--- src/rtl/md_pad6.sv ---
// md_pad6: Mega Drive joypad on port A, MCLK domain, registered pin levels back to the I/O controller.
// Build option MD_PAD_SIX_BUTTON_EN adds the 6-button TH phase counter and idle timeout.
module md_pad6 #(
   parameter int unsigned TIMEOUT = 80000
) (
   input  logic        MCLK,
   input  logic        ext_reset,
   input  logic [6:0]  PA_o,
   input  logic [6:0]  PA_d,
   input  logic [11:0] buttons,
   output logic [6:0]  PA_i
);

   logic       w_th;
   logic [2:0] w_l;
   logic [5:0] w_p;
   logic [6:0] w_pa_nxt;

   if (TIMEOUT > 32'h0001_ffff) begin : g_timeout_range
      $error("TIMEOUT does not fit the 17-bit idle counter");
   end

   // A released TH pin floats high through the pad pull-up.
   assign w_th = PA_d[6] | PA_o[6];

`ifdef MD_PAD_SIX_BUTTON_EN
   localparam logic [16:0] C_TIMEOUT = 17'(TIMEOUT);

   logic        r_th_q;
   logic        w_fall;
   logic        w_rise;
   logic [16:0] r_idle;
   logic [16:0] w_idle_nxt;
   logic [2:0]  r_l;
   logic [2:0]  w_l_nxt;

   assign w_fall = r_th_q & ~w_th;
   assign w_rise = ~r_th_q & w_th;

   // A TH edge takes priority over a timeout landing in the same cycle.
   always_comb begin
      w_idle_nxt = r_idle;
      w_l_nxt    = r_l;
      if (w_fall || w_rise) begin
         w_idle_nxt = '0;
         if (w_fall) begin
            w_l_nxt = (r_l == 3'd4) ? 3'd0 : r_l + 3'd1;
         end
      end else begin
         if (r_idle < C_TIMEOUT) begin
            w_idle_nxt = r_idle + 17'd1;
         end
         if (w_idle_nxt == C_TIMEOUT) begin
            w_l_nxt = '0;
         end
      end
   end

   always_ff @(posedge MCLK or posedge ext_reset) begin
      if (ext_reset) begin
         r_th_q <= 1'b1;
         r_idle <= '0;
         r_l    <= '0;
      end else begin
         r_th_q <= w_th;
         r_idle <= w_idle_nxt;
         r_l    <= w_l_nxt;
      end
   end

   // The pad mux looks at the phase as it will be after this cycle's edge.
   assign w_l = w_l_nxt;
`else
   assign w_l = 3'd0;
`endif

   always_comb begin
      w_p = '1;
      if (w_th) begin
         if (w_l == 3'd3) begin
            w_p = ~{buttons[6], buttons[5], buttons[11], buttons[8], buttons[9], buttons[10]};
         end else begin
            w_p = ~{buttons[6], buttons[5], buttons[3], buttons[2], buttons[1], buttons[0]};
         end
      end else begin
         case (w_l)
            3'd3:    w_p = {~buttons[7], ~buttons[4], 4'h0};
            3'd4:    w_p = {~buttons[7], ~buttons[4], 4'hf};
            default: w_p = {~buttons[7], ~buttons[4], 2'b00, ~buttons[1], ~buttons[0]};
         endcase
      end
   end

   assign w_pa_nxt = {w_th, (PA_d[5:0] & w_p) | (~PA_d[5:0] & PA_o[5:0])};

   always_ff @(posedge MCLK or posedge ext_reset) begin
      if (ext_reset) begin
         PA_i <= 7'h7f;
      end else begin
         PA_i <= w_pa_nxt;
      end
   end

endmodule
--- config.mk ---
export PLATFORM = ihp-sg13g2
export DESIGN_NAME = md_pad6
export DESIGN_NICKNAME = d
export VERILOG_FILES = /design/src/rtl/md_pad6.sv
export SDC_FILE = /design/constraint.sdc
export NUM_CORES = 1
export LEC_CHECK = 0
export BUFFER_PORTS_ARGS = -buffer_cell sg13g2_buf_2
export CAP_MARGIN = 20
export CORE_AREA = 18 18 81 84
export CTS_CLUSTER_SIZE = 8
export DETAILED_ROUTE_END_ITERATION = 7
export DIE_AREA = 0 0 99 102
export PLACE_DENSITY_LB_ADDON = 0.12
export SYNTH_ARGS = -nofsm -noshare
export SYNTH_HDL_FRONTEND = slang
export SYNTH_SLANG_ARGS = --single-unit
--- constraint.sdc ---
create_clock -name MCLK -period 0.8 [get_ports MCLK]
set_clock_uncertainty 0.05 [all_clocks]
set_input_delay 0.12 -clock MCLK [delete_from_list [all_inputs] [get_ports MCLK]]
set_output_delay 0.12 -clock MCLK [all_outputs]
set_load 0.1 [all_outputs]
Word level (Yosys, flattened, before mapping)
Cells that the tools add are included.
{ "totals": {"ff_bits": 7, "elab_cells": 12} }
{ "op_classes": {"mux": 1, "n_bitwise": 10} }
{ "ops": {"columns": ["op", "n"], "rows": [
  ["6-bit bitwise AND", 2],
  ["6-bit NOT", 2],
  ["6-bit 2-to-1 mux", 1],
  ["6-bit OR", 1],
  ["1-bit NOT", 4],
  ["1-bit OR", 1]
]} }

Longest topological paths before layout
Gate-level depths: netlist of the first run.
{ "depth": {"ltp_word": 4, "ltp_mapped": 3} }

Least setup slack after synthesis of the first run
Ideal clock, no wire load.
{ "synth_timing": {"kind": "register to output", "startpoint": "register PA_i[0]", "endpoint": "output port PA_i[0]", "t_arrival_ps": 447, "t_required_ps": 630, "setup_slack_ps": 183, "path_stages_with_launch": 2, "n_path_buf": 0, "cell_sequence": "dfrbpq_1 -> inv_1"} }
{ "synth_lines": {"columns": ["item", "line_no", "text"], "rows": [
  ["start: declaration", "11", "output logic [6:0] PA_i"],
  ["start signal: assignment", "100", "PA_i <= w_pa_nxt;"]
]} }
No word-level cell between the ends.

Final worst setup path of the first run
{ "layout_timing": {"startpoint": "register PA_i[5]", "endpoint": "output port PA_i[5]"} }
No word-level cell between the ends.

==> metrics.md, run 1 <==
| Metric | Value |
|---|---|
| Status | `complete, no violations` |
| Critical Path Sink Type | `output port` |
| Synth-to-layout area growth | `54.7%` |
| Post-synth net total | `slightly above 60` |
| Clk sinks | `7` |
| Power per cell area | `approximately 970 nW/um^2` |
| Chip Width | `between 90 and 100 um` |
| CTS Buffer Depth | `2` |
| P_int | `0.622 mW` |
| H-tree levels | `1` |
| Max Cap Violations | `0` |
| Iter 0 DRT Violations | `11` |
| Antenna violations before repair | `0` |
| Xor/xnor share of the synthesized area | `0%` |
| Multi-input logic area | `between 100 and 150 sq um` |
| Slew HR | `about nine tenths` |
| Main combinational cell family by area after synthesis | `buffers and inverters` |
| Compound-Gate Fraction of Synth Area | `just over 10%` |
| RSZ-0062 raised after global routing | `false` |
| Clock period minus worst slack | `about 0.73 ns` |
| Post-synthesis cell count | `34` |
| PostCTS Resize Cnt | `0` |
| Most frequent cells in the layout | `buf_2, inv_1, dfrbpq_1, nor3_1` |
| Switching share of power | `25.3%` |
| First-pass GRT wire length | `2130 um` |
| Cell Rows | `17` |
| Slew Limit Fails | `0` |
| Mapped Area | `~560 sq um` |
| Share of cells above drive strength 1 | `around half` |
| CP required | `between 0.6 and 0.7 ns` |
| Max FO, Critical Path | `1` |
| Placed inst area | `829 sq um` |
| Mean Syn Cell Area | `16.4 sq um` |
| Hold Crit Start | `PA_o[3]` |
| CP max stage cell | `buf_2` |
| Crit start category | `register` |
| Total CTS buffers | `3` |
| DIE HEIGHT | `102 um` |
| Hold Path Sink | `PA_i[3]$_DFF_PP1_` |
| Biggest register | `PA_i` |
| Post-layout util | `between 20 and 25%` |
| Post-route clock period utilization | `between 90% and 100%` |
| Die area | `10100 sq um` |
| Worst path arrival time | `0.56 ns` |
| Commonest non-fill, non-tap cell in the layout | `buf_2` |
| TritonRoute pass-1 iters | `2` |
| Worst VDD drop | `5.76 mV` |
| Clk Tree Root Cell | `buf_2` |
| Gpl congestion | `between 0.5 and 0.6` |
| Worst Tran Pin Value | `0.219 ns` |
| CP peak stage delay | `approximately 0.21 ns` |
| Final WS setup | `0.0711 ns` |
| Cell family with most CP delay | `buffers and inverters` |
| Starting Density | `13.9%` |
| Register share of total power | `59.1%` |
| CTS tree | `done` |
| CORE AREA | `about 4000 sq um` |
| Clock-pin slew on the worst setup and hold paths | `0.05 ns` |
| Multiplexer share of the synthesized area | `under 10%` |
| WP buf/inv | `2` |
| Routed len/inst | `~21 um` |
| WL final | `~1400 um` |
| Vias in the first global route | `slightly above 300` |
| Clock power frac | `19.0%` |
| Setup_tns | `0 ns` |
| Via count | `~290` |
| Tap cells | `0` |
| Boundary Pins | `35` |
| Final hold viol count | `0` |
| Min-Delay Path Depth | `2` |
| Sequential share of the synthesized area | `61.6%` |
| Yosys warning total | `1` |
| Min-Delay Path Class | `in2reg` |
| Simple-gate share of the synthesized area | `about 12%` |
| Number of synthesized register bits | `7` |
| # hold bufs at CTS | `0` |
| Filler cells | `299` |
| Vias per inst | `~4.2` |
| Post-route cell area | `862 sq um` |
| Pin count of the biggest net entering global routing | `8` |
| GRT Overall Usage | `approximately 2.2%` |
| Diode count | `0` |
| Max reg flops | `7` |
| Fmax | `around 1400 MHz` |
| # DRC | `0` |
| Post-route ant nets | `0` |
| Kind of critical path | `reg2out` |
| Max-fanout violation count | `0` |
| Switch Pwr | `approximately 0.21 mW` |
| Postcts setup bufs | `0` |
| Logic pwr share | `between 20% and 30%` |
| FF+latch area | `about 340 sq um` |
| Port Buf Inserts | `30` |
| CP Cell Sequence | `inv_1 -> buf_2` |
| Largest registers | `PA_i: 7 flops` |
| Post-synth cell types | `10` |
| Setup slack after placement | `between 0.1 and 0.15 ns` |
| Final setup fails | `0` |
| LEAKAGE | `roughly 200 nW` |
| Final-stage net count | `97` |
| Total gr overflow | `0` |
## cells by family (layout without fill, tap and decap cells)
| logic type | count (synthesis) | after routing |
|---|---|---|
| and+or+nand+nor | 8 | 8 |
| AOI/OAI and AO/OA | 5 | 5 |
| DFF | 7 | 7 |
| buffers and inverters | 13 | 47 |
| muxes | 1 | 1 |
## layer usage
metal   global-route usage (%)  wire length (um)  up-vias
Metal1                       -                 -      177
Metal2                    6.30               900      108
Metal3                    2.75               538        0
Metal4                       0                 0        0
Metal5                       0                 0        -
## synthesized netlist by cell type
cell type  count  share of area (%)
a21oi_1        2                3.3
a221oi_1       2                5.2
dfrbpq_1       7                 62
inv_1         13                 13
mux2_1         1                3.3
nand2_1        1                1.3
nor2_1         2                2.6
nor2_2         1                2.0
nor3_1         4                6.5
o21ai_1        1                1.6
## area by class of cell
type / instances / share of cell area [%]
Timing Repair Buffer: 30 / 31.6
Multi-Input combinational cell: 14 / 16.6
Sequential cell: 7 / 39.8
Clock buffer: 3 / 3.16
Inverter: 13 / 8.21
Clock inverter: 1 / 0.632
## power groups by stage
stage	logic, mW	clock network, mW	registers (mW)
after floorplan	0.121	0	0.498
after CTS	0.185	0.164	0.492
after global placement	0.185	0	0.498
final	0.182	0.159	0.493
after detailed placement	0.184	0	0.498
after global routing	0.193	0.178	0.493
## how the worst max path moves through the flow
| stage | from | to | slack [ns] | depth (start not counted) |
|---|---|---|---|---|
| after floorplan | PA_i[0]$_DFF_PP1_ | PA_i[0] | 0.18 | 1 |
| after global placement | PA_d[6] | PA_i[4]$_DFF_PP1_ | 0.13 | 4 |
| after detailed placement | PA_d[6] | PA_i[4]$_DFF_PP1_ | 0.14 | 4 |
| after CTS | PA_i[2]$_DFF_PP1_ | PA_i[2] | 0.06 | 2 |
| after global routing | PA_i[4]$_DFF_PP1_ | PA_i[4] | 0.04 | 2 |
| final | PA_i[5]$_DFF_PP1_ | PA_i[5] | 0.07 | 2 |
## per-stage QoR
stage / std cells / hold slack, ns / total power, mW
2_1_floorplan: 34 / 0.144 / 0.618
3_3_place_gp: 64 / 0.209 / 0.683
3_5_place_dp: 64 / 0.205 / 0.683
4_1_cts: 68 / 0.0437 / 0.841
5_1_grt: 68 / 0.0387 / 0.864
6_report: 68 / 0.0477 / 0.833
Power figures use the tool's default switching activity.
==> run 2: changes to the inputs <==
--- a/config.mk
+++ b/config.mk
@@ -11,6 +11,7 @@
 export CTS_CLUSTER_SIZE = 8
 export DETAILED_ROUTE_END_ITERATION = 7
 export DIE_AREA = 0 0 99 102
+export GPL_TIMING_DRIVEN = 0
 export PLACE_DENSITY_LB_ADDON = 0.12
 export SYNTH_ARGS = -nofsm -noshare
 export SYNTH_HDL_FRONTEND = slang
==> constraint.sdc (replaced) <==
create_clock -name MCLK -period 0.8 [get_ports MCLK]
set_clock_uncertainty 0.05 [all_clocks]
set_input_delay 0.04 -clock MCLK [delete_from_list [all_inputs] [get_ports MCLK]]
set_output_delay 0.04 -clock MCLK [all_outputs]
set_load 0.1 [all_outputs]
==> metrics.md, run 2 (synthesis results as in run 1) <==
| Metric | Value |
|---|---|
| Vias per inst | `4.14 (-1.1%)` |
| Share of cells above drive strength 1 | `44.7% (-5.3 points)` |
| RSZ-0062 raised after global routing | `false` |
| Critical Path Sink Type | `output port` |
| Power per cell area | `860 nW/um^2 (-11%)` |
| Post-route cell area | `992 sq um (+15%)` |
| Worst path arrival time | `0.56 ns (about the same)` |
| Crit start category | `register` |
| Gpl congestion | `0.533 (about the same)` |
| Biggest register | `PA_i` |
| TritonRoute pass-1 iters | `3 (+1)` |
| Die area | `10100 sq um (unchanged)` |
| Starting Density | `13.9% (unchanged)` |
| Vias in the first global route | `355 (+18%)` |
| Setup_tns | `0 ns (unchanged)` |
| Port Buf Inserts | `30 (unchanged)` |
| Slew Limit Fails | `0 (unchanged)` |
| WL final | `1550 um (+7.9%)` |
| Max-fanout violation count | `0 (unchanged)` |
| CP required | `0.71 ns (+0.08 ns)` |
| Slew HR | `91.2% (about the same)` |
| Max FO, Critical Path | `1 (unchanged)` |
| Setup slack after placement | `0.214 ns (+0.0752 ns)` |
| Max reg flops | `7 (unchanged)` |
| Diode count | `0 (unchanged)` |
| Min-Delay Path Class | `in2reg` |
| Antenna violations before repair | `0 (unchanged)` |
| CORE AREA | `4010 sq um (unchanged)` |
| Worst VDD drop | `3.39 mV (-41%)` |
| Max Cap Violations | `0 (unchanged)` |
| Post-layout util | `24.8% (+3.3 points)` |
| Largest registers | `PA_i: 7 flops` |
| CTS Buffer Depth | `2 (unchanged)` |
| Worst Tran Pin Value | `0.220 ns (+0.000990 ns)` |
| Status | `complete, no violations` |
| Post-route ant nets | `0 (unchanged)` |
| Synth-to-layout area growth | `78.2%` |
| LEAKAGE | `191 nW (-4.0%)` |
| WP buf/inv | `2 (unchanged)` |
| CP Cell Sequence | `inv_1 -> buf_2` |
| Clock-pin slew on the worst setup and hold paths | `0.04 ns (about the same)` |
| Clk sinks | `7 (unchanged)` |
| Pin count of the biggest net entering global routing | `8 (unchanged)` |
| DIE HEIGHT | `102 um (unchanged)` |
| First-pass GRT wire length | `2400 um (+13%)` |
| CP max stage cell | `buf_2` |
| Final WS setup | `0.147 ns (+0.0755 ns)` |
| Boundary Pins | `35 (unchanged)` |
| Post-route clock period utilization | `81.7% (-9.4 points)` |
| Cell family with most CP delay | `buffers and inverters` |
| Kind of critical path | `reg2out` |
| PostCTS Resize Cnt | `0 (unchanged)` |
| Cell Rows | `17 (unchanged)` |
| # DRC | `0 (unchanged)` |
| Iter 0 DRT Violations | `5 (-6)` |
| Commonest non-fill, non-tap cell in the layout | `buf_2` |
| Total gr overflow | `0 (unchanged)` |
| H-tree levels | `1 (unchanged)` |
| Clk Tree Root Cell | `buf_2` |
| Most frequent cells in the layout | `buf_2, inv_1, dlygate4sd3_1, dfrbpq_1, nor3_1` |
| Chip Width | `99 um (unchanged)` |
| Tap cells | `0 (unchanged)` |
| Placed inst area | `829 sq um (unchanged)` |
| CP peak stage delay | `0.21 ns (about the same)` |
| Via count | `315 (+11%)` |
| Total CTS buffers | `3 (unchanged)` |
| Final setup fails | `0 (unchanged)` |
| Final-stage net count | `105 (+8.2%)` |
| Clock period minus worst slack | `0.653 ns (-0.0755 ns)` |
| CTS tree | `done` |
| Routed len/inst | `20.4 um (-3.4%)` |
| Fmax | `1530 MHz (+12%)` |
| GRT Overall Usage | `2.36% (+0.19 points)` |
| Final hold viol count | `0 (unchanged)` |
## run 2: cell types whose count changed in the layout (fill, tap and decap cells not counted)
cell and change:
dlygate4sd3_1 +8
## run 2: what timing repair did
action / 4_1_cts / 5_1_grt
setup buffers: 0 / 0
hold endpoints to repair: 6 / 0
hold buffers: 8 / 0
## run 2: final cells by class
type / count / area (sq um)
Multi-Input combinational cell: 14 / 143
Timing Repair Buffer: 38 / 403
Inverter: 13 / 70.8
Sequential cell: 7 / 343
Clock inverter: 1 / 5.44
Clock buffer: 3 / 27.2
Fill cell: 300 / 3020
## run 2: where the power goes
group          total [mW]  switching, mW  internal [mW]
Clock               0.155         0.0768         0.0776
Sequential          0.493        0.00326          0.490
Combinational       0.206          0.130         0.0760
## run 2: per-layer routing
layer	wire [um]	share of wire [%]	track usage [%]
Metal5	0	0	0
Metal4	9	0.58	0
Metal2	987	64	6.77
Metal3	556	36	3.05
## run 2: worst paths after layout
kind | startpoint | endpoint | slack, ns | cells past startpoint
max | PA_i[5]$_DFF_PP1_ | PA_i[5] | 0.15 | 2
min | buttons[3] | PA_i[3]$_DFF_PP1_ | 0.02 | 3
max in group asynchronous | ext_reset | PA_i[3]$_DFF_PP1_ | 0.47 | 2
min in group asynchronous | ext_reset | PA_i[4]$_DFF_PP1_ | 0.21 | 2
## run 2: through the flow
step | std cells | power [mW] | hold WS (ns)
after floorplan | 34 | 0.618 | 0.0638
after global placement | 64 | 0.683 | 0.129
after detailed placement | 64 | 0.683 | 0.125
after CTS | 76 | 0.865 | 0.0165
after global routing | 76 | 0.884 | 0.0215
final | 76 | 0.854 | 0.0219
## run 2: worst min-delay path: stages
cell and delay, ns:
buf_2 0.05, nor3_1 0.03, a21oi_1 0.03
